The PDK used here is ASAP7 with modified .lib files: the timing, capacitance and power values were changed, while the .lef, .gds and wire RC files are unchanged. All results below are for the modified .lib, and differ from what the original PDK gives.

--- config.mk ---
export PLATFORM = asap7
export DESIGN_NAME = signed_int_approx_mul_flat
export DESIGN_NICKNAME = d
export VERILOG_FILES = /design/src/rtl/signed_int_approx_mul_pkg.sv /design/src/rtl/signed_int_approx_mul_if.sv /design/src/rtl/signed_int_approx_mul_approx_umul8.sv /design/src/rtl/signed_int_approx_mul.sv /design/src/flat_wrapper.sv
export SDC_FILE = /design/constraint.sdc
export NUM_CORES = 1
export LEC_CHECK = 0
export BC_NLDM_LIB_FILES = /design/modified/asap7sc7p5t_AO_RVT_FF_nldm_211120.lib /design/modified/asap7sc7p5t_INVBUF_RVT_FF_nldm_220122.lib /design/modified/asap7sc7p5t_OA_RVT_FF_nldm_211120.lib /design/modified/asap7sc7p5t_SIMPLE_RVT_FF_nldm_211120.lib /design/modified/asap7sc7p5t_SEQ_RVT_FF_nldm_220123.lib
export BUFFER_PORTS_ARGS = -buffer_cell BUFx2_ASAP7_75t_R
export CORE_AREA = 1 1 11.4 11.6
export CORNER = BC
export CTS_BUF_LIST = BUFx16f_ASAP7_75t_R
export DETAILED_ROUTE_END_ITERATION = 10
export DIE_AREA = 0 0 12.4 12.6
export GPL_ROUTABILITY_DRIVEN = 1
export MAX_ROUTING_LAYER = M5
export RECOVER_POWER = 50
export SLEW_MARGIN = 20
export SYNTH_ARGS = -nofsm -noshare
export SYNTH_HDL_FRONTEND = slang
export SYNTH_SLANG_ARGS = --single-unit
--- constraint.sdc ---
# times in ps, capacitances in fF
create_clock -name clk -period 2390 [get_ports clk]
set_clock_uncertainty 20 [all_clocks]
set_input_delay 358.5 -clock clk [delete_from_list [all_inputs] [get_ports clk]]
set_output_delay 358.5 -clock clk [all_outputs]
set_load 1 [all_outputs]
--- src/rtl/signed_int_approx_mul_pkg.sv ---
// Shared widths and types for the signed approximate 8x8 multiplier.
package signed_int_approx_mul_pkg;

    localparam int W      = 8;
    localparam int MASK_W = 6;
    localparam int RW     = 2 * W;

    typedef logic signed [W-1:0]  operand_t;
    typedef logic        [W:0]    mag_t;
    typedef logic signed [RW-1:0] result_t;
    typedef logic        [MASK_W-1:0] mask_t;

endpackage

--- src/rtl/signed_int_approx_mul_if.sv ---
// Operand/result bundle for signed_int_approx_mul.
// APPROX_EXACT_FLAG_EN adds the exact_flag result signal.
interface signed_int_approx_mul_if;
    import signed_int_approx_mul_pkg::*;

    logic     in_valid;
    operand_t A;
    operand_t B;
    mask_t    Conf_Bit_Mask;
    logic     out_valid;
    result_t  R;
`ifdef APPROX_EXACT_FLAG_EN
    logic     exact_flag;

    modport master (output in_valid, A, B, Conf_Bit_Mask,
                    input  out_valid, R, exact_flag);
    modport slave  (input  in_valid, A, B, Conf_Bit_Mask,
                    output out_valid, R, exact_flag);
`else
    modport master (output in_valid, A, B, Conf_Bit_Mask,
                    input  out_valid, R);
    modport slave  (input  in_valid, A, B, Conf_Bit_Mask,
                    output out_valid, R);
`endif

endinterface

--- src/rtl/signed_int_approx_mul_approx_umul8.sv ---
// Combinational unsigned magnitude multiplier. Walks the product columns
// from LSB upward; a masked low column collapses to OR of its bits and
// stops its carry, which shortens the carry chain.
module approx_umul8
    import signed_int_approx_mul_pkg::*;
(
    input  mag_t              a,
    input  mag_t              b,
    input  mask_t             mask,
    output logic [RW-1:0]     p
);

    logic [RW-1:0] col_mask;

    assign col_mask = {{(RW-MASK_W){1'b0}}, mask};

    // Column walk: sum partial products plus incoming carry per column.
    always_comb begin
        logic [4:0] s;
        logic [4:0] cin;
        cin = '0;
        s   = '0;
        p   = '0;
        for (int c = 0; c < RW; c++) begin
            s = cin;
            for (int i = 0; i <= W; i++) begin
                for (int j = 0; j <= W; j++) begin
                    if (i + j == c) begin
                        s = s + 5'(a[i] & b[j]);
                    end
                end
            end
            if (col_mask[c]) begin
                p[c] = (s != 5'd0);
                cin  = '0;
            end else begin
                p[c] = s[0];
                cin  = {1'b0, s[4:1]};
            end
        end
    end

endmodule

--- src/rtl/signed_int_approx_mul.sv ---
// Signed approximate 8x8 multiplier with one registered stage.
// Sign-magnitude around approx_umul8; optional APPROX_EXACT_FLAG_EN adds
// exact_flag, set when the approximate result equals the true product.
module signed_int_approx_mul
    import signed_int_approx_mul_pkg::*;
(
    input  logic                   clk,
    input  logic                   rst_n,
    signed_int_approx_mul_if.slave bus
);

    function automatic mag_t to_mag(operand_t v);
        mag_t ext;
        ext = {v[W-1], v};
        return v[W-1] ? -ext : ext;
    endfunction

    function automatic result_t apply_sign(logic neg, logic [RW-1:0] m);
        result_t sm;
        sm = signed'(m);
        return neg ? -sm : sm;
    endfunction

    mag_t          mag_a;
    mag_t          mag_b;
    logic [RW-1:0] prod_mag;
    result_t       r_next;
    result_t       r_p1;
    logic          vld_p1;

    assign mag_a  = to_mag(bus.A);
    assign mag_b  = to_mag(bus.B);
    assign r_next = apply_sign(bus.A[W-1] ^ bus.B[W-1], prod_mag);

    approx_umul8 u_umul (
        .a    (mag_a),
        .b    (mag_b),
        .mask (bus.Conf_Bit_Mask),
        .p    (prod_mag)
    );

    // Stage p1: capture result on accepted operands, valid follows input.
    always_ff @(posedge clk) begin
        if (!rst_n) begin
            vld_p1 <= 1'b0;
            r_p1   <= '0;
        end else begin
            vld_p1 <= bus.in_valid;
            if (bus.in_valid) begin
                r_p1 <= r_next;
            end
        end
    end

    assign bus.out_valid = vld_p1;
    assign bus.R         = r_p1;

`ifdef APPROX_EXACT_FLAG_EN
    result_t exact_prod;
    logic    flag_p1;

    assign exact_prod = result_t'(bus.A) * result_t'(bus.B);

    // Stage p1: exactness flag registered alongside the result.
    always_ff @(posedge clk) begin
        if (!rst_n) begin
            flag_p1 <= 1'b0;
        end else if (bus.in_valid) begin
            flag_p1 <= (r_next == exact_prod);
        end
    end

    assign bus.exact_flag = flag_p1;
`endif

endmodule

--- src/flat_wrapper.sv ---
// flat-port wrapper written by rule: the top's interface ports become plain ports
module signed_int_approx_mul_flat import signed_int_approx_mul_pkg::*;
  (clk, rst_n, bus_in_valid, bus_A, bus_B, bus_Conf_Bit_Mask, bus_out_valid, bus_R);
  signed_int_approx_mul_if bus_i ();
  input  logic clk;
  input  logic rst_n;
  input wire logic [$bits(bus_i.in_valid)-1:0] bus_in_valid;
  input wire logic [$bits(bus_i.A)-1:0] bus_A;
  input wire logic [$bits(bus_i.B)-1:0] bus_B;
  input wire logic [$bits(bus_i.Conf_Bit_Mask)-1:0] bus_Conf_Bit_Mask;
  output wire logic [$bits(bus_i.out_valid)-1:0] bus_out_valid;
  output wire logic [$bits(bus_i.R)-1:0] bus_R;
  assign bus_i.in_valid = bus_in_valid;
  assign bus_i.A = bus_A;
  assign bus_i.B = bus_B;
  assign bus_i.Conf_Bit_Mask = bus_Conf_Bit_Mask;
  assign bus_out_valid = bus_i.out_valid;
  assign bus_R = bus_i.R;
  signed_int_approx_mul u_core (.clk(clk), .rst_n(rst_n), .bus(bus_i));
endmodule
--- asap7_excerpts/config.mk ---
# Some lines of asap7/config.mk
# The design's config.mk overrides what is set with ?=.
export DONT_USE_CELLS          = *x1p*_ASAP7* *xp*_ASAP7*
export DONT_USE_CELLS          += SDF* ICG*
export PLACE_DENSITY ?= 0.60
export MIN_ROUTING_LAYER       ?= M2
export MIN_CLK_ROUTING_LAYER   ?= M4
export MAX_ROUTING_LAYER       ?= M7
--- asap7_excerpts/tech.lef ---
# Some lines of asap7/lef/asap7_tech_1x_201209.lef
LAYER M2
  TYPE ROUTING ;
  DIRECTION HORIZONTAL ;
  WIDTH 0.018 ;
  PITCH 0.045 0.036 ;
END M2
LAYER M3
  TYPE ROUTING ;
  DIRECTION VERTICAL ;
  PITCH 0.036 ;
  WIDTH 0.018 ;
END M3
LAYER M4
  TYPE ROUTING ;
  DIRECTION HORIZONTAL ;
  PITCH 0.048 ;
  WIDTH 0.024 ;
END M4
LAYER M5
  TYPE ROUTING ;
  DIRECTION VERTICAL ;
  PITCH 0.048 ;
  WIDTH 0.024 ;
END M5
LAYER M6
  TYPE ROUTING ;
  DIRECTION HORIZONTAL ;
  PITCH 0.064 ;
  WIDTH 0.032 ;
END M6
LAYER M7
  TYPE ROUTING ;
  DIRECTION VERTICAL ;
  PITCH 0.064 ;
  WIDTH 0.032 ;
  TYPE ROUTING ;
  DIRECTION VERTICAL ;
END M7
# Some lines of asap7/lef/asap7sc7p5t_28_R_1x_220121a.lef
SITE asap7sc7p5t
  CLASS CORE ;
  SIZE 0.054 BY 0.270 ;
END asap7sc7p5t
--- asap7_excerpts/setRC.tcl ---
# Some lines of asap7/setRC.tcl
# Resistance in kohm and capacitance in fF, per um of wire. Final timing uses extracted values instead.
set_layer_rc -layer M2 -resistance 4.62311E-02 -capacitance 1.84542E-01
set_layer_rc -layer M3 -resistance 3.63251E-02 -capacitance 1.53955E-01
set_layer_rc -layer M4 -resistance 2.03083E-02 -capacitance 1.89434E-01
set_layer_rc -layer M5 -resistance 1.93005E-02 -capacitance 1.71593E-01
set_layer_rc -layer M6 -resistance 1.18619E-02 -capacitance 1.76146E-01
set_layer_rc -layer M7 -resistance 1.25311E-02 -capacitance 1.47030E-01
set_wire_rc -signal -resistance 3.23151E-02 -capacitance 1.73323E-01
set_wire_rc -clock -resistance 5.13971E-02 -capacitance 1.44549E-01
--- asap7_excerpts/modified/cells.lib ---
/* modified .lib: these are not the original PDK's values */
/* Excerpt of the modified library that the flow read. It holds, for a selection of cell families,
   the type with the most instances after synthesis of the first run. Some cells of the worst setup
   path after layout of the first run are included. Delay tables are given for some arcs of that
   path, cut to the rows and columns near its slews and loads. Of an arc's conditions, only those
   that set its delay on the path are kept. Further tables are examples, with their first few index
   points only. Units and nominal conditions, the same in each file, are given once. Everything else
   is left out. */
/* /design/modified/asap7sc7p5t_AO_RVT_FF_nldm_211120.lib (modified) */
library (asap7sc7p5t_AO_RVT_FF_nldm_211120) {
  delay_model : table_lookup;
  capacitive_load_unit (1,ff);
  leakage_power_unit : "1pW";
  time_unit : "1ps";
  voltage_unit : "1V";
  nom_voltage : 0.77;
  lu_table_template (delay_template_7x7_x1) {
    variable_1 : input_net_transition;
    variable_2 : total_output_net_capacitance;
  }
  cell (AO21x1_ASAP7_75t_R) {
    area : 0.08748;
    leakage_power () {
      value : 55.7703;
    }
    pin (Y) {
      direction : output;
      function : "(A1 * A2) + (B)";
    }
    pin (A1) {
      direction : input;
      capacitance : 0.868011;
    }
    pin (A2) {
      direction : input;
      capacitance : 0.887842;
    }
    pin (B) {
      direction : input;
      capacitance : 0.888248;
    }
  }
  cell (AO221x2_ASAP7_75t_R) {
    area : 0.16038;
    pin (Y) {
      direction : output;
      function : "(A1 * A2) + (B1 * B2) + (C)";
      timing () {
        related_pin : "A2";
        timing_sense : positive_unate;
        timing_type : combinational;
        when : "(A1 * B1 * !B2 * !C)";
        cell_fall (delay_template_7x7_x1) {
          index_1 ("5, 10");
          index_2 ("1.44, 2.88, 5.76");
          values ( \
            "20.5398, 22.9004, 26.6944", \
            "21.3718, 23.7414, 27.5344" \
          );
        }
      }
    }
    pin (A1) {
      direction : input;
      capacitance : 0.733522;
    }
    pin (A2) {
      direction : input;
      capacitance : 0.685201;
    }
    pin (B1) {
      direction : input;
      capacitance : 0.798881;
    }
    pin (B2) {
      direction : input;
      capacitance : 0.751983;
    }
    pin (C) {
      direction : input;
      capacitance : 0.747597;
    }
  }
}
/* /design/modified/asap7sc7p5t_INVBUF_RVT_FF_nldm_220122.lib (modified) */
library (asap7sc7p5t_INVBUF_RVT_FF_nldm_211120) {
  lu_table_template (delay_template_7x7_x1) {
    variable_1 : input_net_transition;
    variable_2 : total_output_net_capacitance;
  }
  cell (BUFx2_ASAP7_75t_R) {
    area : 0.0729;
    leakage_power () {
      value : 51.3174;
    }
    pin (Y) {
      direction : output;
      function : "A";
      timing () {
        related_pin : "A";
        timing_sense : positive_unate;
        timing_type : combinational;
        cell_rise (delay_template_7x7_x1) {
          index_1 ("5, 10");
          index_2 ("11.52, 23.04");
          values ( \
            "14.5837, 22.8214", \
            "15.4138, 23.6492" \
          );
        }
      }
    }
    pin (A) {
      direction : input;
      capacitance : 0.571272;
    }
  }
  cell (INVx1_ASAP7_75t_R) {
    area : 0.04374;
    leakage_power () {
      value : 12.068;
    }
    pin (Y) {
      direction : output;
      function : "!A";
      timing () {
        related_pin : "A";
        timing_sense : negative_unate;
        timing_type : combinational;
        cell_rise (delay_template_7x7_x1) {
          index_1 ("40, 80, 160");
          index_2 ("0.72, 1.44, 2.88");
          values ( \
            "7.06539, 9.38558, 13.0788", \
            "9.49642, 12.682, 17.6052", \
            "13.0375, 17.2662, 23.8258" \
          );
        }
      }
    }
    pin (A) {
      direction : input;
      capacitance : 0.69739;
    }
  }
}
/* /design/modified/asap7sc7p5t_OA_RVT_FF_nldm_211120.lib (modified) */
library (asap7sc7p5t_OA_RVT_FF_nldm_211120) {
  lu_table_template (delay_template_7x7_x1) {
    variable_1 : input_net_transition;
    variable_2 : total_output_net_capacitance;
  }
  cell (OA21x2_ASAP7_75t_R) {
    area : 0.10206;
    leakage_power () {
      value : 61.5644;
    }
    pin (Y) {
      direction : output;
      function : "(A1 * B) + (A2 * B)";
    }
    pin (A1) {
      direction : input;
      capacitance : 0.760579;
    }
    pin (A2) {
      direction : input;
      capacitance : 0.797643;
    }
    pin (B) {
      direction : input;
      capacitance : 0.782675;
    }
  }
  cell (OA31x2_ASAP7_75t_R) {
    area : 0.2187;
    pin (Y) {
      direction : output;
      function : "(A1 * B1) + (A2 * B1) + (A3 * B1)";
      timing () {
        related_pin : "A2";
        timing_sense : positive_unate;
        timing_type : combinational;
        cell_fall (delay_template_7x7_x1) {
          index_1 ("10, 20");
          index_2 ("1.44, 2.88");
          values ( \
            "12.4468, 14.1868", \
            "13.9166, 15.6647" \
          );
        }
      }
    }
    pin (A1) {
      direction : input;
      capacitance : 1.20154;
    }
    pin (A2) {
      direction : input;
      capacitance : 1.20683;
    }
    pin (A3) {
      direction : input;
      capacitance : 1.42519;
    }
    pin (B1) {
      direction : input;
      capacitance : 0.684082;
    }
  }
}
/* /design/modified/asap7sc7p5t_SIMPLE_RVT_FF_nldm_211120.lib (modified) */
library (asap7sc7p5t_SIMPLE_RVT_FF_nldm_250407) {
  lu_table_template (delay_template_7x7) {
    variable_1 : input_net_transition;
    variable_2 : total_output_net_capacitance;
  }
  power_lut_template (power_template_7x7) {
    variable_1 : input_transition_time;
    variable_2 : total_output_net_capacitance;
  }
  cell (AND2x2_ASAP7_75t_R) {
    area : 0.08748;
    cell_leakage_power : 68.5421;
    leakage_power () {
      value : 68.5421;
    }
    pin (Y) {
      direction : output;
      function : "(A * B)";
      timing () {
        related_pin : "B";
        timing_sense : positive_unate;
        timing_type : combinational;
        cell_rise (delay_template_7x7) {
          index_1 ("10, 20");
          index_2 ("1.44, 2.88");
          values ( \
            "9.92459, 11.4749", \
            "11.5779, 13.1274" \
          );
        }
      }
    }
    pin (A) {
      direction : input;
      capacitance : 0.531595;
    }
    pin (B) {
      direction : input;
      capacitance : 0.54239;
    }
  }
  cell (FAx1_ASAP7_75t_R) {
    area : 0.20412;
    cell_leakage_power : 85.8037;
    leakage_power () {
      value : 85.8037;
    }
    pin (CON) {
      direction : output;
      function : "(!A * !B) + (!A * !CI) + (!B * !CI)";
      internal_power () {
        related_pin : "CI";
        rise_power (power_template_7x7) {
          index_1 ("5, 10, 20");
          index_2 ("0.72, 1.44, 2.88");
          values ( \
            "0.507416, 0.510911, 0.513485", \
            "0.499949, 0.505429, 0.510162", \
            "0.4882, 0.496192, 0.503946" \
          );
        }
      }
    }
    pin (SN) {
      direction : output;
      function : "(A * B * !CI) + (A * !B * CI) + (!A * B * CI) + (!A * !B * !CI)";
      timing () {
        related_pin : "CON";
        timing_sense : negative_unate;
        timing_type : combinational_rise;
        when : "(!A * !B * CI)";
        cell_rise (delay_template_7x7) {
          index_1 ("10, 20, 40, 80");
          index_2 ("0.72, 1.44");
          values ( \
            "9.18192, 11.8322", \
            "11.7961, 14.858", \
            "15.3194, 19.3695", \
            "20.0859, 25.4244" \
          );
        }
      }
    }
    pin (A) {
      direction : input;
      capacitance : 2.45194;
    }
    pin (B) {
      direction : input;
      capacitance : 2.69038;
    }
    pin (CI) {
      direction : input;
      capacitance : 1.98155;
    }
  }
  cell (NAND2x1_ASAP7_75t_R) {
    area : 0.08748;
    cell_leakage_power : 32.8603;
    leakage_power () {
      value : 32.8603;
    }
    pin (Y) {
      direction : output;
      function : "(!A) + (!B)";
      timing () {
        related_pin : "B";
        timing_sense : negative_unate;
        timing_type : combinational;
        cell_fall (delay_template_7x7) {
          index_1 ("10, 20, 40");
          index_2 ("1.44, 2.88, 5.76, 11.52");
          values ( \
            "5.8742, 8.07847, 12.3479, 20.8375", \
            "7.26983, 10.0914, 14.582, 23.0754", \
            "8.96287, 12.6951, 18.5191, 27.5912" \
          );
        }
      }
    }
    pin (A) {
      direction : input;
      capacitance : 1.1653;
    }
    pin (B) {
      direction : input;
      capacitance : 1.16699;
    }
  }
  cell (NOR2x1_ASAP7_75t_R) {
    area : 0.08748;
    cell_leakage_power : 16.5142;
    leakage_power () {
      value : 16.5142;
    }
    pin (Y) {
      direction : output;
      function : "(!A * !B)";
      timing () {
        related_pin : "B";
        timing_sense : negative_unate;
        timing_type : combinational;
        cell_fall (delay_template_7x7) {
          index_1 ("40, 80");
          index_2 ("0.72, 1.44");
          values ( \
            "11.1162, 14.5169", \
            "14.1667, 18.6409" \
          );
        }
      }
    }
    pin (A) {
      direction : input;
      capacitance : 1.1766;
    }
    pin (B) {
      direction : input;
      capacitance : 1.19253;
    }
  }
  cell (OR2x2_ASAP7_75t_R) {
    area : 0.08748;
    cell_leakage_power : 40.5836;
    leakage_power () {
      value : 40.5836;
    }
    pin (Y) {
      direction : output;
      function : "(A) + (B)";
      timing () {
        related_pin : "B";
        timing_sense : positive_unate;
        timing_type : combinational;
        cell_rise (delay_template_7x7) {
          index_1 ("5, 10, 20, 40");
          index_2 ("1.44, 2.88, 5.76, 11.52");
          values ( \
            "11.2243, 13.1748, 16.6114, 23.0655", \
            "12.4857, 14.4325, 17.8733, 24.3368", \
            "14.79, 16.7346, 20.1772, 26.6414", \
            "17.9971, 19.9941, 23.4922, 30.0163" \
          );
        }
      }
    }
    pin (A) {
      direction : input;
      capacitance : 0.775061;
    }
    pin (B) {
      direction : input;
      capacitance : 0.772257;
    }
  }
  cell (XNOR2x2_ASAP7_75t_R) {
    area : 0.16038;
    cell_leakage_power : 67.9206;
    leakage_power () {
      value : 67.9206;
    }
    pin (Y) {
      direction : output;
      function : "(A * B) + (!A * !B)";
      timing () {
        related_pin : "B";
        timing_sense : non_unate;
        timing_type : combinational;
        cell_rise (delay_template_7x7) {
          index_1 ("5, 10, 20");
          index_2 ("1.44, 2.88");
          values ( \
            "13.5879, 15.1108", \
            "14.5712, 16.0894", \
            "16.3361, 17.8535" \
          );
        }
      }
      internal_power () {
        related_pin : "B";
        rise_power (power_template_7x7) {
          index_1 ("5, 10, 20");
          index_2 ("1.44, 2.88, 5.76");
          values ( \
            "0.909695, 0.924051, 0.936234", \
            "0.901004, 0.914501, 0.92743", \
            "0.895736, 0.909503, 0.922553" \
          );
        }
      }
    }
    pin (A) {
      direction : input;
      capacitance : 1.12553;
    }
    pin (B) {
      direction : input;
      capacitance : 1.05491;
    }
  }
}
/* /design/modified/asap7sc7p5t_SEQ_RVT_FF_nldm_220123.lib (modified) */
library (asap7sc7p5t_SEQ_RVT_FF_nldm_220123) {
  lu_table_template (delay_template_7x7) {
    variable_1 : input_net_transition;
    variable_2 : total_output_net_capacitance;
  }
  power_lut_template (passive_power_template_7x1) {
    variable_1 : input_transition_time;
  }
  cell (DFFHQNx1_ASAP7_75t_R) {
    area : 0.2916;
    leakage_power () {
      value : 97.9537;
    }
    pin (QN) {
      direction : output;
      function : "IQN";
      timing () {
        related_pin : "CLK";
        timing_sense : non_unate;
        timing_type : rising_edge;
        cell_rise (delay_template_7x7) {
          index_1 ("5, 10, 20");
          index_2 ("0.72, 1.44, 2.88");
          values ( \
            "20.928, 22.9934, 26.3704", \
            "21.9032, 23.944, 27.3248", \
            "23.4929, 25.5595, 28.9358" \
          );
        }
      }
    }
    pin (CLK) {
      direction : input;
      capacitance : 0.475029;
      internal_power () {
        when : "(!D * !QN)";
        fall_power (passive_power_template_7x1) {
          index_1 ("5, 10");
          values ( \
            "0.401466, 0.398225" \
          );
        }
      }
    }
    pin (D) {
      direction : input;
      capacitance : 0.565429;
    }
    ff (IQN,IQNN) {
      clocked_on : "CLK";
      next_state : "!D";
    }
  }
}
Results with the modified .lib:
Word level (Yosys, flattened, before mapping). Cells that the tools add are included.

Reduce and logical (&&, ||, !) cells: 6. Bitwise gates (word level): 81. Add/subtract/negate cells: 82. Muxes and demuxes: 14.

Operator list (number): adder 5 x 1 -> 5 bit (59); bitwise AND 1 bit (80); nonzero test 5 bit (6); adder 4 x 1 -> 5 bit (5); adder 4 x 1 -> 4 bit (5); two-way mux 4 bit (5); two-way mux 9 bit (2); negator 9 bit (2); two-way mux 16 bit (1); negator 16 bit (1); adder 3 x 1 -> 3 bit (4); adder 2 x 1 -> 2 bit (3); two-way mux 1 bit (6); adder 5 x 1 -> 5 bit, first input constant (1); adder 1 bit (2); XOR 1 bit (1).

Input port bits: 25. Flip-flop bits (word level): 17. Output and inout port bits: 17. Word-level logic and storage cells: 185.

Logic depth before layout (Yosys ltp). Gate-level depths: netlist of the first run.

Depth after elaboration: 89. Gate-level depth with buffers: 64. Depth with buffers taken out: 63.

Hierarchy. From an unflattened synthesis of the first run, not the netlist that was laid out.

Cells, all modules: 490. Area, all modules: 54.835 µm².

By module, submodules not included: approx_umul8 (area an instance 34.511 µm², instances 1, seq. area each 0.000 µm², cells each 325); signed_int_approx_mul (area an instance 20.325 µm², instances 1, seq. area each 4.957 µm², cells each 165).

Least setup slack after synthesis of the first run. No wires, ideal clock.

Path type: input-to-reg. From: in bus_B[7]. To: reg u_core.r_p1[14], in the netlist u_core.bus.R[14]. Setup time: 3.7 ps. Data arrival time: 1896.7 ps. Path slack: 469.6 ps. Stages: 61. Buffers on the path: 1. Data required time: 2366.3 ps. Cells stage by stage: BUFx2 > AND2x2 > XNOR2x2 > NOR2x1 > AND3x1 > FAx1 > OR3x1 > XNOR2x2 > OR2x2 > FAx1 > INVx1 > FAx1 > FAx1 > NOR2x1 > FAx1 > INVx1 > FAx1 > OR3x1 > [... 25 more ...] > FAx1 > INVx1 > NAND2x1 > FAx1 > XOR2x2 > FAx1 > INVx1 > OA21x2 > NAND2x1 > FAx1 > INVx1 > NOR2x1 > AOI221x1 > NOR2x1 > OR2x2 > AO221x2 > OR4x1 > OA31x2.

Word-level cells in the longest chain between the ends: 86.

RTL lines: start: declaration (line flat_wrapper.sv:9) `input wire logic [$bits(bus_i.B)-1:0] bus_B;`; two-way mux 9 bit (line signed_int_approx_mul.sv:15) `return v[W-1] ? -ext : ext;`; bitwise AND 1 bit (line signed_int_approx_mul_approx_umul8.sv:29) `s = s + 5'(a[i] & b[j]);`; adder 5 x 1 -> 5 bit (2 in series) (line signed_int_approx_mul_approx_umul8.sv:29); two-way mux 4 bit (line signed_int_approx_mul_approx_umul8.sv:33) `if (col_mask[c]) begin`; adder 5 x 1 -> 5 bit (3 in series) (line signed_int_approx_mul_approx_umul8.sv:29); two-way mux 4 bit (line signed_int_approx_mul_approx_umul8.sv:33); adder 5 x 1 -> 5 bit (4 in series) (line signed_int_approx_mul_approx_umul8.sv:29); two-way mux 4 bit (line signed_int_approx_mul_approx_umul8.sv:33); [... 46 more ...]; adder 5 x 1 -> 5 bit (6 in series) (line signed_int_approx_mul_approx_umul8.sv:29); adder 4 x 1 -> 5 bit (line signed_int_approx_mul_approx_umul8.sv:29); adder 5 x 1 -> 5 bit (5 in series) (line signed_int_approx_mul_approx_umul8.sv:29); adder 4 x 1 -> 4 bit (5 in series) (line signed_int_approx_mul_approx_umul8.sv:29); adder 3 x 1 -> 3 bit (4 in series) (line signed_int_approx_mul_approx_umul8.sv:29); adder 2 x 1 -> 2 bit (3 in series) (line signed_int_approx_mul_approx_umul8.sv:29); negator 16 bit (line signed_int_approx_mul.sv:21) `return neg ? -sm : sm;`; two-way mux 16 bit * (line signed_int_approx_mul.sv:21); end signal: assignment (line signed_int_approx_mul.sv:50) `r_p1 <= r_next;`; end: declaration (line signed_int_approx_mul.sv:28) `result_t r_p1;`.

Every way passes the cells marked *; elsewhere a longest branch is shown, timed or not. A chain may end at the register's enable or synchronous reset.

Worst setup path in the final report of the first run.
From: in bus_A[0]. To: reg u_core.r_p1[15], in the netlist u_core.bus.R[15].

Word-level cells in the longest chain between the ends: 89.

RTL lines: start: declaration (line flat_wrapper.sv:8) `input wire logic [$bits(bus_i.A)-1:0] bus_A;`; negator 9 bit (line signed_int_approx_mul.sv:15); two-way mux 9 bit * (line signed_int_approx_mul.sv:15); bitwise AND 1 bit (line signed_int_approx_mul_approx_umul8.sv:29); adder 5 x 1 -> 5 bit (2 in series) (line signed_int_approx_mul_approx_umul8.sv:29); two-way mux 4 bit (line signed_int_approx_mul_approx_umul8.sv:33); adder 5 x 1 -> 5 bit (3 in series) (line signed_int_approx_mul_approx_umul8.sv:29); two-way mux 4 bit (line signed_int_approx_mul_approx_umul8.sv:33); adder 5 x 1 -> 5 bit (4 in series) (line signed_int_approx_mul_approx_umul8.sv:29); [... 53 more ...]; adder 4 x 1 -> 5 bit (line signed_int_approx_mul_approx_umul8.sv:29); adder 5 x 1 -> 5 bit (5 in series) (line signed_int_approx_mul_approx_umul8.sv:29); adder 4 x 1 -> 4 bit (5 in series) (line signed_int_approx_mul_approx_umul8.sv:29); adder 3 x 1 -> 3 bit (4 in series) (line signed_int_approx_mul_approx_umul8.sv:29); adder 2 x 1 -> 2 bit (3 in series) (line signed_int_approx_mul_approx_umul8.sv:29); adder 1 bit (2 in series) (line signed_int_approx_mul_approx_umul8.sv:29); negator 16 bit (line signed_int_approx_mul.sv:21); two-way mux 16 bit * (line signed_int_approx_mul.sv:21).

Marked as above.

The excerpt's cells in the synthesized netlist of the first run.
Cells by type: INVx1 (number 56, area 2.449 µm²); NOR2x1 (number 34, area 2.974 µm²); XNOR2x2 (number 31, area 4.972 µm²); FAx1 (number 25, area 5.103 µm²); AND2x2 (number 23, area 2.012 µm²); NAND2x1 (number 22, area 1.925 µm²); OA21x2 (number 21, area 2.143 µm²); AO21x1 (number 20, area 1.750 µm²); DFFHQNx1 (number 17, area 4.957 µm²); OR2x2 (number 17, area 1.487 µm²); BUFx2 (number 14, area 1.021 µm²); OA31x2 (number 4, area 0.875 µm²); AO221x2 (number 1, area 0.160 µm²); other types (28) (number 119, area 15.003 µm²); total (number 404, area 46.831 µm²).

Slew, load and delay along the final worst setup path of the first run. Extracted parasitics: loads include the wires, and delays are computed at the effective capacitance, not at the whole load.

Path type: input-to-reg. Arrival at the input port: 358.5 ps.

Arc by arc: BUFx2 (arc A -> Y, edges rise -> rise, input wire delay 0.0 ps, input transition 0.1 ps, fanout 12, load 12.31 fF, arc delay 13.6 ps); OR2x2 (arc B -> Y, edges rise -> rise, input wire delay 0.7 ps, input transition 22.9 ps, fanout 4, load 4.06 fF, arc delay 18.5 ps); AND2x2 (arc B -> Y, edges rise -> rise, input wire delay 0.3 ps, input transition 13.3 ps, fanout 1, load 1.16 fF, arc delay 10.1 ps); XNOR2x2 (arc B -> Y, edges rise -> fall, input wire delay 0.1 ps, input transition 4.9 ps, fanout 9, load 11.58 fF, arc delay 24.5 ps); NOR2x1 (arc B -> Y, edges fall -> rise, input wire delay 2.6 ps, input transition 25.5 ps, fanout 1, load 2.46 fF, arc delay 16.2 ps); FAx1 (arc A -> SN, edges rise -> fall, input wire delay 0.1 ps, input transition 21.7 ps, fanout 3, load 3.33 fF, arc delay 58.3 ps); OR3x1 (arc A -> Y, edges fall -> fall, input wire delay 0.2 ps, input transition 63.4 ps, fanout 3, load 2.90 fF, arc delay 31.1 ps); XNOR2x2 (arc B -> Y, edges fall -> rise, input wire delay 0.2 ps, input transition 17.1 ps, fanout 1, load 0.79 fF, arc delay 15.1 ps); OR2x2 (arc B -> Y, edges rise -> rise, input wire delay 0.0 ps, input transition 5.0 ps, fanout 1, load 2.87 fF, arc delay 13.0 ps); FAx1 (arc B -> CON, edges rise -> fall, input wire delay 0.3 ps, input transition 10.2 ps, fanout 1, load 2.10 fF, arc delay 17.8 ps); FAx1 (arc CON -> SN, edges fall -> rise, input wire delay 0.0 ps, input transition 26.7 ps, fanout 1, load 0.76 fF, arc delay 13.2 ps); INVx1 (arc A -> Y, edges rise -> fall, input wire delay 0.1 ps, input transition 23.3 ps, fanout 1, load 2.72 fF, arc delay 8.8 ps); [... 44 more ...]; INVx1 (arc A -> Y, edges fall -> rise, input wire delay 0.3 ps, input transition 75.5 ps, fanout 1, load 1.05 fF, arc delay 10.6 ps); OA21x2 (arc B -> Y, edges rise -> rise, input wire delay 0.1 ps, input transition 13.0 ps, fanout 3, load 3.93 fF, arc delay 14.9 ps); NAND2x1 (arc B -> Y, edges rise -> fall, input wire delay 0.3 ps, input transition 11.4 ps, fanout 4, load 5.04 fF, arc delay 11.4 ps); FAx1 (arc A -> SN, edges fall -> fall, input wire delay 0.5 ps, input transition 19.7 ps, fanout 4, load 4.97 fF, arc delay 75.8 ps); INVx1 (arc A -> Y, edges fall -> rise, input wire delay 0.4 ps, input transition 92.7 ps, fanout 2, load 2.43 fF, arc delay 16.9 ps); NOR2x1 (arc A -> Y, edges rise -> fall, input wire delay 0.2 ps, input transition 21.3 ps, fanout 1, load 1.36 fF, arc delay 13.0 ps); AOI221x1 (arc B2 -> Y, edges fall -> rise, input wire delay 0.1 ps, input transition 14.0 ps, fanout 4, load 5.07 fF, arc delay 22.4 ps); NOR2x1 (arc B -> Y, edges rise -> fall, input wire delay 0.8 ps, input transition 47.9 ps, fanout 1, load 0.83 fF, arc delay 12.2 ps); OR2x2 (arc A -> Y, edges fall -> fall, input wire delay 0.1 ps, input transition 14.0 ps, fanout 1, load 0.76 fF, arc delay 14.5 ps); AO221x2 (arc A2 -> Y, edges fall -> fall, input wire delay 0.1 ps, input transition 5.2 ps, fanout 3, load 3.73 fF, arc delay 23.8 ps); OR4x1 (arc A -> Y, edges fall -> fall, input wire delay 0.5 ps, input transition 13.7 ps, fanout 2, load 2.55 fF, arc delay 25.0 ps); OA31x2 (arc A2 -> Y, edges fall -> fall, input wire delay 0.2 ps, input transition 16.4 ps, fanout 1, load 0.83 fF, arc delay 12.6 ps).

Data arrival time: 1999.5 ps. Data required time: 2381.1 ps. Path slack: 381.6 ps.

Results with the modified .lib:
==> results.py, run 1 <==
metrics = {
    "critical_path": {
        "worstSetupPathType": "input pin to flop",
        "critPathLaunchType": "input pin",
        "critPathSlowestCell": "FAx1",
        "cp_common_cell": "FAx1",
        "critPathMaxStageDelay_ps": 76,
        "cp_max_fo": 12,
        "worstPathArrival_ps": 2000,
        "crit_path_end_kind": "flop",
        "worstPathRequired_ps": 2381,
    },
    "synthesis": {
        "synth_ff_type": "DFFHQNx1",
        "synth_compound_area_share_pct": 22.9,
        "syn_inst": 404,
        "yosysSeqAreaShare_pct": 10.6,
        "synth.area.top_cells": "FAx1 11%, XNOR2x2 11%, DFFHQNx1 11%",
        "avgSynthCellArea_um2": 0.116,
        "synth_area_um2": 46.8,
        "synth_warnings": 1,
        "synth-xor-area-share_pct": 17.2,
        "synth_commonest_cells": "56 x INVx1, 34 x NOR2x1, 31 x XNOR2x2",
        "yosys.area_share.simple_pct": 29.2,
        "synth_comb_area_leader": "simple AND/OR/NAND/NOR gates",
        "synthAdderAreaFrac_pct": 11.7,
        "async_flop_share_pct": 0,
        "synth.most_common_cell": "INVx1",
        "yosys.area.top_type": "FAx1",
        "ys_ff_latch": 17,
        "synth_fp_nets": 454,
        "synth_cell_types": 41,
        "synth_top_area_share_pct": 10.9,
    },
    "layout": {
        "finalNetCount": 481,
        "fin_cells": 506,
        "syn_to_final_growth_pct": 9.93,
        "stdcell_area_um2": 51.5,
        "drive_above_1_share_pct": 41.9,
        "diodes": 0,
        "final_core_util_pct": 48.4,
    },
    "placement": {
        "post-place-ws_ps": 365,
        "port-buffer-count": 40,
        "placed_area_um2": 50.5,
        "place_congestion": 0.571,
        "dp_cells": 502,
        "dp_hpwl_um": 734,
    },
    "pwr": {
        "peakVddDrop_mv": 1.62,
        "finalPower_mw": 0.221,
        "p_sw_mw": 0.121,
        "p_leak_nw": 18.3,
        "clkPwrFrac_pct": 5.2,
        "swShare_pct": 54.7,
        "p_int_mw": 0.100,
        "seqPwrFrac_pct": 4.7,
        "combPwrFrac_pct": 90.2,
        "powerDensity_mw_per_mm2": 4300,
    },
    "drt": {
        "ant_nets": 0,
        "wl_m2_um": 382,
        "drt-initial-drc-count": 52,
        "wl_m4_um": 58,
        "viasPerCell": 6.51,
        "wl_m3_um": 429,
        "wire_per_inst_um": 1.74,
        "drc": 0,
        "drt_pass1_iterations": 3,
        "wl_um": 878,
        "num_vias": 3293,
    },
    "sta": {
        "slew_viol_final": 0,
        "fin_crit_sh_pct": 84.0,
        "fin_tns_setup_ps": 0,
        "rsz0062_at_grt": "false",
        "fmaxAchievable_mhz": 498,
        "layout_setup_ws_ps": 382,
        "hold_violations": 0,
        "maxSlewHeadroom_pct": 68.8,
        "post-route-min-period_ps": 2008,
        "finalSetupViolCount": 0,
        "tightest_slew_ps": 99.7,
        "hold_slack_ps": 12.2,
    },
    "clocking": {
        "cts_hold_buffers": 0,
        "clk_path_buf_depth": 2,
        "cts_root_buffer": "BUFx16f",
        "clk_latency_ps": 15,
        "numCtsBuffers": 3,
        "htree_levels": 1,
        "cts_resized": 0,
        "clkTransAtPathRegs_ps": 4,
        "cts_tree": "built",
        "postCtsSetupBuffers": 0,
        "cts_sinks": 17,
    },
    "floorplanning": {
        "coreArea_um2": 106,
        "start_util_pct": 44.0,
        "rows": 38,
        "io_pins": 42,
        "die_w_um": 12.4,
        "dieArea_um2": 156,
        "die_h_um": 12.6,
    },
    "hold_path": {
        "hold_path_class": "flop to flop",
    },
    "global_routing": {
        "grt_overflow_total": 0,
        "grt_pass1_vias": 3139,
        "grt_pass1_wl_um": 1450,
        "grt_max_degree": 25,
        "grt_util_m2_pct": 17.1,
        "gr-usage-m3_pct": 14.2,
        "grt_util_all_layers_pct": 9.00,
        "grt.busiest_layer": "M2",
        "m4_usage_pct": 0.959,
    },
    "run": {
        "maxCapViolCount": 0,
    },
    "run_status": {
        "status": "completed",
    },
}
[sequential cells by signal, indices dropped and copies added (netlist names)]
register,cells
u_core.bus.R,16
u_core.bus.out_valid,1
[placed cells by master (no fill, tap or decap), types with 20 or more instances in the layout]
cell type / instances
AND2x2: 23
AO21x1: 20
BUFx2: 40
FAx1: 25
INVx1: 57
NAND2x1: 22
NOR2x1: 34
OA21x2: 21
XNOR2x2: 31
[cells by family (layout without fill, tap and decap cells)]
logic type / after synthesis / count (layout)
adder cells (fa/ha/maj): 28 / 28
buffers and inverters: 74 / 100
AND/OR/NAND/NOR: 145 / 145
flip-flops: 17 / 17
XOR/XNOR: 50 / 50
AO/OA/AOI/OAI: 90 / 90
[power by group through the flow]
stage | sequential [mW] | clock [mW] | combinational [mW]
6_report | 0.0103 | 0.0114 | 0.200
3_3_place_gp | 0.0104 | 0 | 0.199
2_1_floorplan | 0.0103 | 0 | 0.185
5_1_grt | 0.0105 | 0.0118 | 0.210
4_1_cts | 0.0104 | 0.0115 | 0.201
3_5_place_dp | 0.0104 | 0 | 0.200
[cell type report]
type,instances,area [um^2]
clock buffers,3,0.962
clock inverters,1,0.0437
fillers,604,54.9
inverters,56,2.45
multi-input cells,313,37.9
flip-flops and latches,17,4.96
well taps,76,2.22
repair buffers,40,2.92
[worst max-delay path, delay by kind of cell]
family | cells | cell delay [ps]
adder cells (fa/ha/maj) | 22 | 1021
AND/OR/NAND/NOR | 19 | 311
AO/OA/AOI/OAI | 6 | 102
XOR/XNOR | 5 | 98
buffers and inverters | 9 | 94
[path summary, 6_finish.rpt]
kind,from,to,slack (ps),depth (start not counted)
max,bus_A[0],u_core.bus.R[15],382,61
max reg2reg,u_core.bus.R[15],u_core.bus.R[15],2299,3
min,u_core.bus.R[0],u_core.bus.R[0],12,2
min reg2reg,u_core.bus.R[0],u_core.bus.R[0],12,2
[metal layers]
metal,share of wire [%],up-vias
M1,-,1337
M2,44,1809
M3,49,138
M4,6.6,9
M5,0.91,0
M6,0,0
M7,0,-
No activity file was read; power rests on OpenSTA's default activity.
==> run 2, diff against run 1 <==
- ABC_AREA: default -> 1
- CORE_AREA: 1 1 11.4 11.6 -> 1 1 11.1 11.3
- DIE_AREA: 0 0 12.4 12.6 -> 0 0 12.1 12.3
- PLACE_DENSITY: default -> 0.67
- clock period: 2390 -> 1680 ps (I/O delays scaled with it)
Results with the modified .lib:
==> run 2 against run 1 <==
Compared with the run above: non-clock buffer count increased by 18; utilization up 2.4 points; final cell count up 6.1%; sequential share of layout area increased by 0.094 points; clock-buffer cell count stayed put; synthesized cell count rose by 2.0%; critical path type unchanged.
==> results.py, run 2 <==
metrics = {
    "global_routing": {
        "grt_max_degree": 19,
        "grt_pass1_wl_um": 1300,
        "grt_overflow_total": 0,
        "grt_pass1_vias": 3048,
        "grt_util_all_layers_pct": 8.36,
    },
    "drt": {
        "drt-initial-drc-count": 58,
        "wl_um": 744,
        "viasPerCell": 5.80,
        "wire_per_inst_um": 1.39,
        "drt_pass1_iterations": 2,
        "drc": 0,
        "num_vias": 3113,
        "ant_nets": 0,
    },
    "floorplanning": {
        "coreArea_um2": 100,
        "die_h_um": 12.3,
        "dieArea_um2": 149,
        "io_pins": 42,
        "die_w_um": 12.1,
        "rows": 37,
        "start_util_pct": 44.0,
    },
    "synthesis": {
        "syn_inst": 412,
        "yosysSeqAreaShare_pct": 11.2,
        "synth_warnings": 1,
        "synth_area_um2": 44.2,
        "synth_top_area_share_pct": 11.6,
        "synth.most_common_cell": "INVx1",
        "synth_ff_type": "DFFHQNx1",
        "async_flop_share_pct": 0,
        "synth_commonest_cells": "91 x INVx1, 49 x AO21x1, 38 x AND2x2",
        "synth_fp_nets": 462,
        "synth.area.top_cells": "FAx1 12%, DFFHQNx1 11%, XOR2x2 10%",
        "yosys.area.top_type": "FAx1",
        "avgSynthCellArea_um2": 0.107,
        "synth_cell_types": 35,
        "ys_ff_latch": 17,
    },
    "placement": {
        "placed_area_um2": 48.8,
        "dp_hpwl_um": 620,
        "port-buffer-count": 40,
        "place_congestion": 0.555,
        "dp_cells": 520,
    },
    "layout": {
        "fin_cells": 537,
        "finalNetCount": 514,
        "final_common_cell": "INVx1",
        "diodes": 0,
        "stdcell_area_um2": 51.0,
        "drive_above_1_share_pct": 36.3,
        "largest_reg_flops": 16,
        "layout_common_cells": "91 x INVx1, 48 x AO21x1, 40 x BUFx2",
        "syn_to_final_growth_pct": 15.5,
    },
    "clocking": {
        "clk_path_buf_depth": 2,
        "cts_tree": "built",
        "htree_levels": 1,
        "clkTransAtPathRegs_ps": 4,
        "numCtsBuffers": 3,
        "cts_sinks": 17,
        "clk_latency_ps": 15,
        "cts_root_buffer": "BUFx16f",
    },
    "sta": {
        "fin_crit_sh_pct": 96.4,
        "fmaxAchievable_mhz": 617,
        "post-route-min-period_ps": 1620,
        "maxSlewHeadroom_pct": 78.3,
        "tightest_slew_ps": 69.4,
        "hold_violations": 0,
        "finalSetupViolCount": 0,
        "slew_viol_final": 0,
        "rsz0062_at_grt": "false",
    },
    "critical_path": {
        "critPathBufInv": 21,
        "worstSetupPathType": "input pin to flop",
        "crit_family": "adder cells",
        "critPathLaunchType": "input pin",
        "crit_path_end_kind": "flop",
        "worstPathRequired_ps": 1667,
        "critPathMaxStageDelay_ps": 49,
        "critPathSlowestCell": "FAx1",
        "cp_max_fo": 9,
        "worstPathArrival_ps": 1608,
        "cp_common_cell": "FAx1",
    },
    "run": {
        "maxCapViolCount": 0,
    },
    "run_status": {
        "status": "completed",
    },
    "hold_path": {
        "hold_path_class": "flop to flop",
    },
}
## run 2: cell count changes after synthesis, sizes merged, moves of 11 or more
cell,previous run,this run
INV,56,97
AO21,22,49
XNOR2,33,11
NOR2,34,13
AND2,23,41
XOR2,17,35
NAND2,22,39
OA21,21,6
OR4,12,0
OR2,17,6
## run 2: final cells by class
| class | instances | area (um^2) |
|---|---|---|
| Tap cell | 74 | 2.16 |
| Sequential cell | 17 | 4.96 |
| Timing Repair Buffer | 58 | 4.49 |
| Multi-Input combinational cell | 287 | 33.9 |
| Fill cell | 570 | 49.4 |
| Clock buffer | 3 | 0.962 |
| Inverter | 97 | 4.48 |
| Clock inverter | 1 | 0.0437 |
## run 2: path summary, 6_finish.rpt
check,from,end,cells after the start,slack (ps)
worst max-delay path,bus_B[0],u_core.bus.R[12],76,60
worst min-delay path,u_core.bus.R[15],u_core.bus.R[15],3,9
worst max register to register,u_core.bus.R[12],u_core.bus.R[12],3,1600
worst min register to register,u_core.bus.R[15],u_core.bus.R[15],3,9
## run 2: logic make-up after synthesis
family | share of synthesized area, %
flip-flops | 11.2
AO/OA/AOI/OAI | 20.7
buffers and inverters | 12.3
adder cells (fa/ha/maj) | 11.6
AND/OR/NAND/NOR | 27.3
XOR/XNOR | 16.9
## run 2: repair_timing
item	CTS	global route
hold buffers	0	0
endpoints found under the setup margin	4	5
setup buffers	3	10
gates resized for setup	0	0
pin swaps	2	17
## run 2: layer usage
layer / track usage, % / vias up / wire, um
M7: - / - / 0
M6: - / 0 / 0
M5: 1.01 / 0 / 8
M4: 0.877 / 8 / 53
M3: 13.6 / 119 / 370
M2: 15.3 / 1682 / 311
M1: - / 1304 / -
## run 2: per-stage QoR
| step | worst slack (ps) | setup TNS [ps] | util, % | hold slack (ps) |
|---|---|---|---|---|
| 6_report | 59.7 | 0 | 50.8 | 9.13 |
| 4_1_cts | 8.32 | 0 | 49.9 | 9.38 |
| 5_1_grt | 0.797 | 0 | 50.8 | 10.7 |
| 3_3_place_gp | -13.0 | -30.7 | 48.7 | 8.98 |
| 2_1_floorplan | -22.5 | -69.8 | - | 9.48 |
| 3_5_place_dp | -28.9 | -99.3 | 48.7 | 9.18 |
## run 2: worst min-delay path, cell delays in order, from the launching register on
cell and delay (ps):
DFFHQNx1 20, INVx1 4, NAND2x1 6, AOI21x1 5
Power of run 2 is not shown: default switching activity piles up to over one toggle a cycle in this logic, so the estimate is an artifact.
==> run 3, diff against run 2 <==
- CORE_AREA: 1 1 11.1 11.3 -> 1 1 10.2 10.4
- DIE_AREA: 0 0 12.1 12.3 -> 0 0 11.2 11.4
- PLACE_DENSITY: 0.67 -> 0.78
Results with the modified .lib:
==> run 3 against run 2 <==
Compared with the run above: routed wire length is 2.3% lower; global-route usage grew 1.1 points; via count is 0.58% higher; die area is 14% lower; clock-buffer cell count is the same; utilization is 11 points higher; worst hold slack improved by 0.21 ps; final cell count increased by 0.19%; sequential share of layout area is 0.10 points lower; worst setup slack better by 1.2 ps.
==> results.py, run 3 (same netlist as run 2, synthesis figures left out) <==
metrics = {
    "hold_path": {
        "whs_endpoint": "u_core.bus.R[15]",
        "min_from": "u_core.bus.R[15]",
        "hold_depth": 3,
        "hold_path_class": "flop to flop",
    },
    "sta": {
        "fmaxAchievable_mhz": 618,
        "layout_setup_ws_ps": 60.8,
        "tightest_slew_ps": 68.4,
        "finalSetupViolCount": 0,
        "hold_violations": 0,
        "maxSlewHeadroom_pct": 78.6,
        "fin_crit_sh_pct": 96.4,
        "post-route-min-period_ps": 1619,
        "slew_viol_final": 0,
    },
    "critical_path": {
        "timing.rr.start": "u_core.bus.R[8]",
        "crit_path_end_kind": "flop",
        "crit_family": "adder cells",
        "worstPathRequired_ps": 1667,
        "critPathSlowestCell": "FAx1",
        "worstPathArrival_ps": 1607,
        "critPathLaunchType": "input pin",
        "cp_common_cell": "FAx1",
        "critPathBufInv": 20,
        "critPathMaxStageDelay_ps": 49,
        "rrSetupSlack_ps": 1600,
        "worstSetupPathType": "input pin to flop",
        "cp_max_fo": 6,
        "r2r_cells": 3,
        "r2r-end": "u_core.bus.R[8]",
    },
    "floorplanning": {
        "dieArea_um2": 128,
        "io_pins": 42,
        "start_util_pct": 52.7,
        "coreArea_um2": 83.8,
        "rows": 34,
        "die_w_um": 11.2,
        "die_h_um": 11.4,
    },
    "run_status": {
        "status": "completed",
    },
    "clocking": {
        "cts_hold_buffers": 0,
        "htree_levels": 1,
        "clkTransAtPathRegs_ps": 4,
        "clk_latency_ps": 15,
        "cts_sinks": 17,
        "cts_tree": "built",
        "numCtsBuffers": 3,
        "cts_root_buffer": "BUFx16f",
        "clk_path_buf_depth": 2,
    },
    "layout": {
        "fillers": 473,
        "final_common_cell": "INVx1",
        "layout_common_cells": "90 x INVx1, 47 x AO21x1, 39 x BUFx2",
        "largest_reg_flops": 16,
        "syn_to_final_growth_pct": 16.7,
        "drive_above_1_share_pct": 38.1,
        "finalNetCount": 521,
        "diodes": 0,
    },
    "drt": {
        "viasPerCell": 5.82,
        "wl_um": 727,
        "drt_pass1_iterations": 2,
        "ant_nets": 0,
        "wire_per_inst_um": 1.35,
        "num_vias": 3131,
        "drc": 0,
        "drt-initial-drc-count": 35,
    },
    "placement": {
        "post-place-ws_ps": -61.1,
        "port-buffer-count": 40,
        "place_congestion": 0.524,
        "dp_hpwl_um": 604,
    },
    "global_routing": {
        "grt_pass1_vias": 3053,
        "grt_overflow_total": 0,
        "grt_max_degree": 19,
        "grt_pass1_wl_um": 1280,
        "grt_util_all_layers_pct": 9.47,
    },
    "run": {
        "maxCapViolCount": 0,
    },
}
## run 3: layout make-up
cell class | instances | area, um^2 | area share [%]
sequential | 17 | 4.96 | 9.62
inverter | 97 | 4.48 | 8.68
clock inverter | 1 | 0.0583 | 0.113
timing repair buffer | 65 | 5.12 | 9.93
tap | 68 | 1.98 | 3.85
clock buffer | 3 | 0.962 | 1.87
multi-input combinational | 287 | 34.0 | 65.9
## run 3: worst register-to-register path, stage by stage (launching register included)
cell      delay [ps]
DFFHQNx1          23
AO21x1            14
AO21x1            13
INVx1              3
## run 3: timing repair
item	in CTS	in global routing
pin swaps	3	29
setup endpoints to repair	5	5
gates resized for setup	0	4
setup buffers	5	16
## run 3: worst max-delay path by stage
stage	start	slack, ps	depth (start not counted)	endpoint
final	bus_B[7]	61	75	u_core.bus.R[12]
after global routing	bus_B[7]	-0.1	76	u_core.bus.R[12]
after global placement	bus_B[0]	-35	68	u_core.bus.R[12]
after floorplan	bus_B[0]	-23	65	u_core.bus.R[12]
after detailed placement	bus_B[0]	-61	69	u_core.bus.R[12]
after CTS	bus_B[0]	3	75	u_core.bus.R[12]
## run 3: stage by stage
step / hold slack, ps / util, % / cell area (um^2) / cells / TNS [ps]
2_1_floorplan: 9.48 / - / 44.5 / 412 / -69.8
3_3_place_gp: 8.95 / 58.0 / 48.6 / 513 / -130
3_5_place_dp: 9.17 / 58.0 / 48.6 / 513 / -261
4_1_cts: 9.37 / 59.7 / 50.0 / 522 / 0
5_1_grt: 10.5 / 61.5 / 51.5 / 538 / -0.142
6_report: 9.34 / 61.5 / 51.5 / 538 / 0
## run 3: routing by layer
layer | wire length [um] | GRT usage [%] | share of wire (%) | vias to the layer above
M7 | 0 | - | 0 | -
M6 | 0 | - | 0 | 0
M5 | 6 | 0.955 | 0.83 | 0
M4 | 54 | 1.05 | 7.4 | 9
M3 | 377 | 15.7 | 52 | 121
M2 | 289 | 17.2 | 40 | 1685
M1 | - | - | - | 1316
Power of run 3 is left out for the same reason.
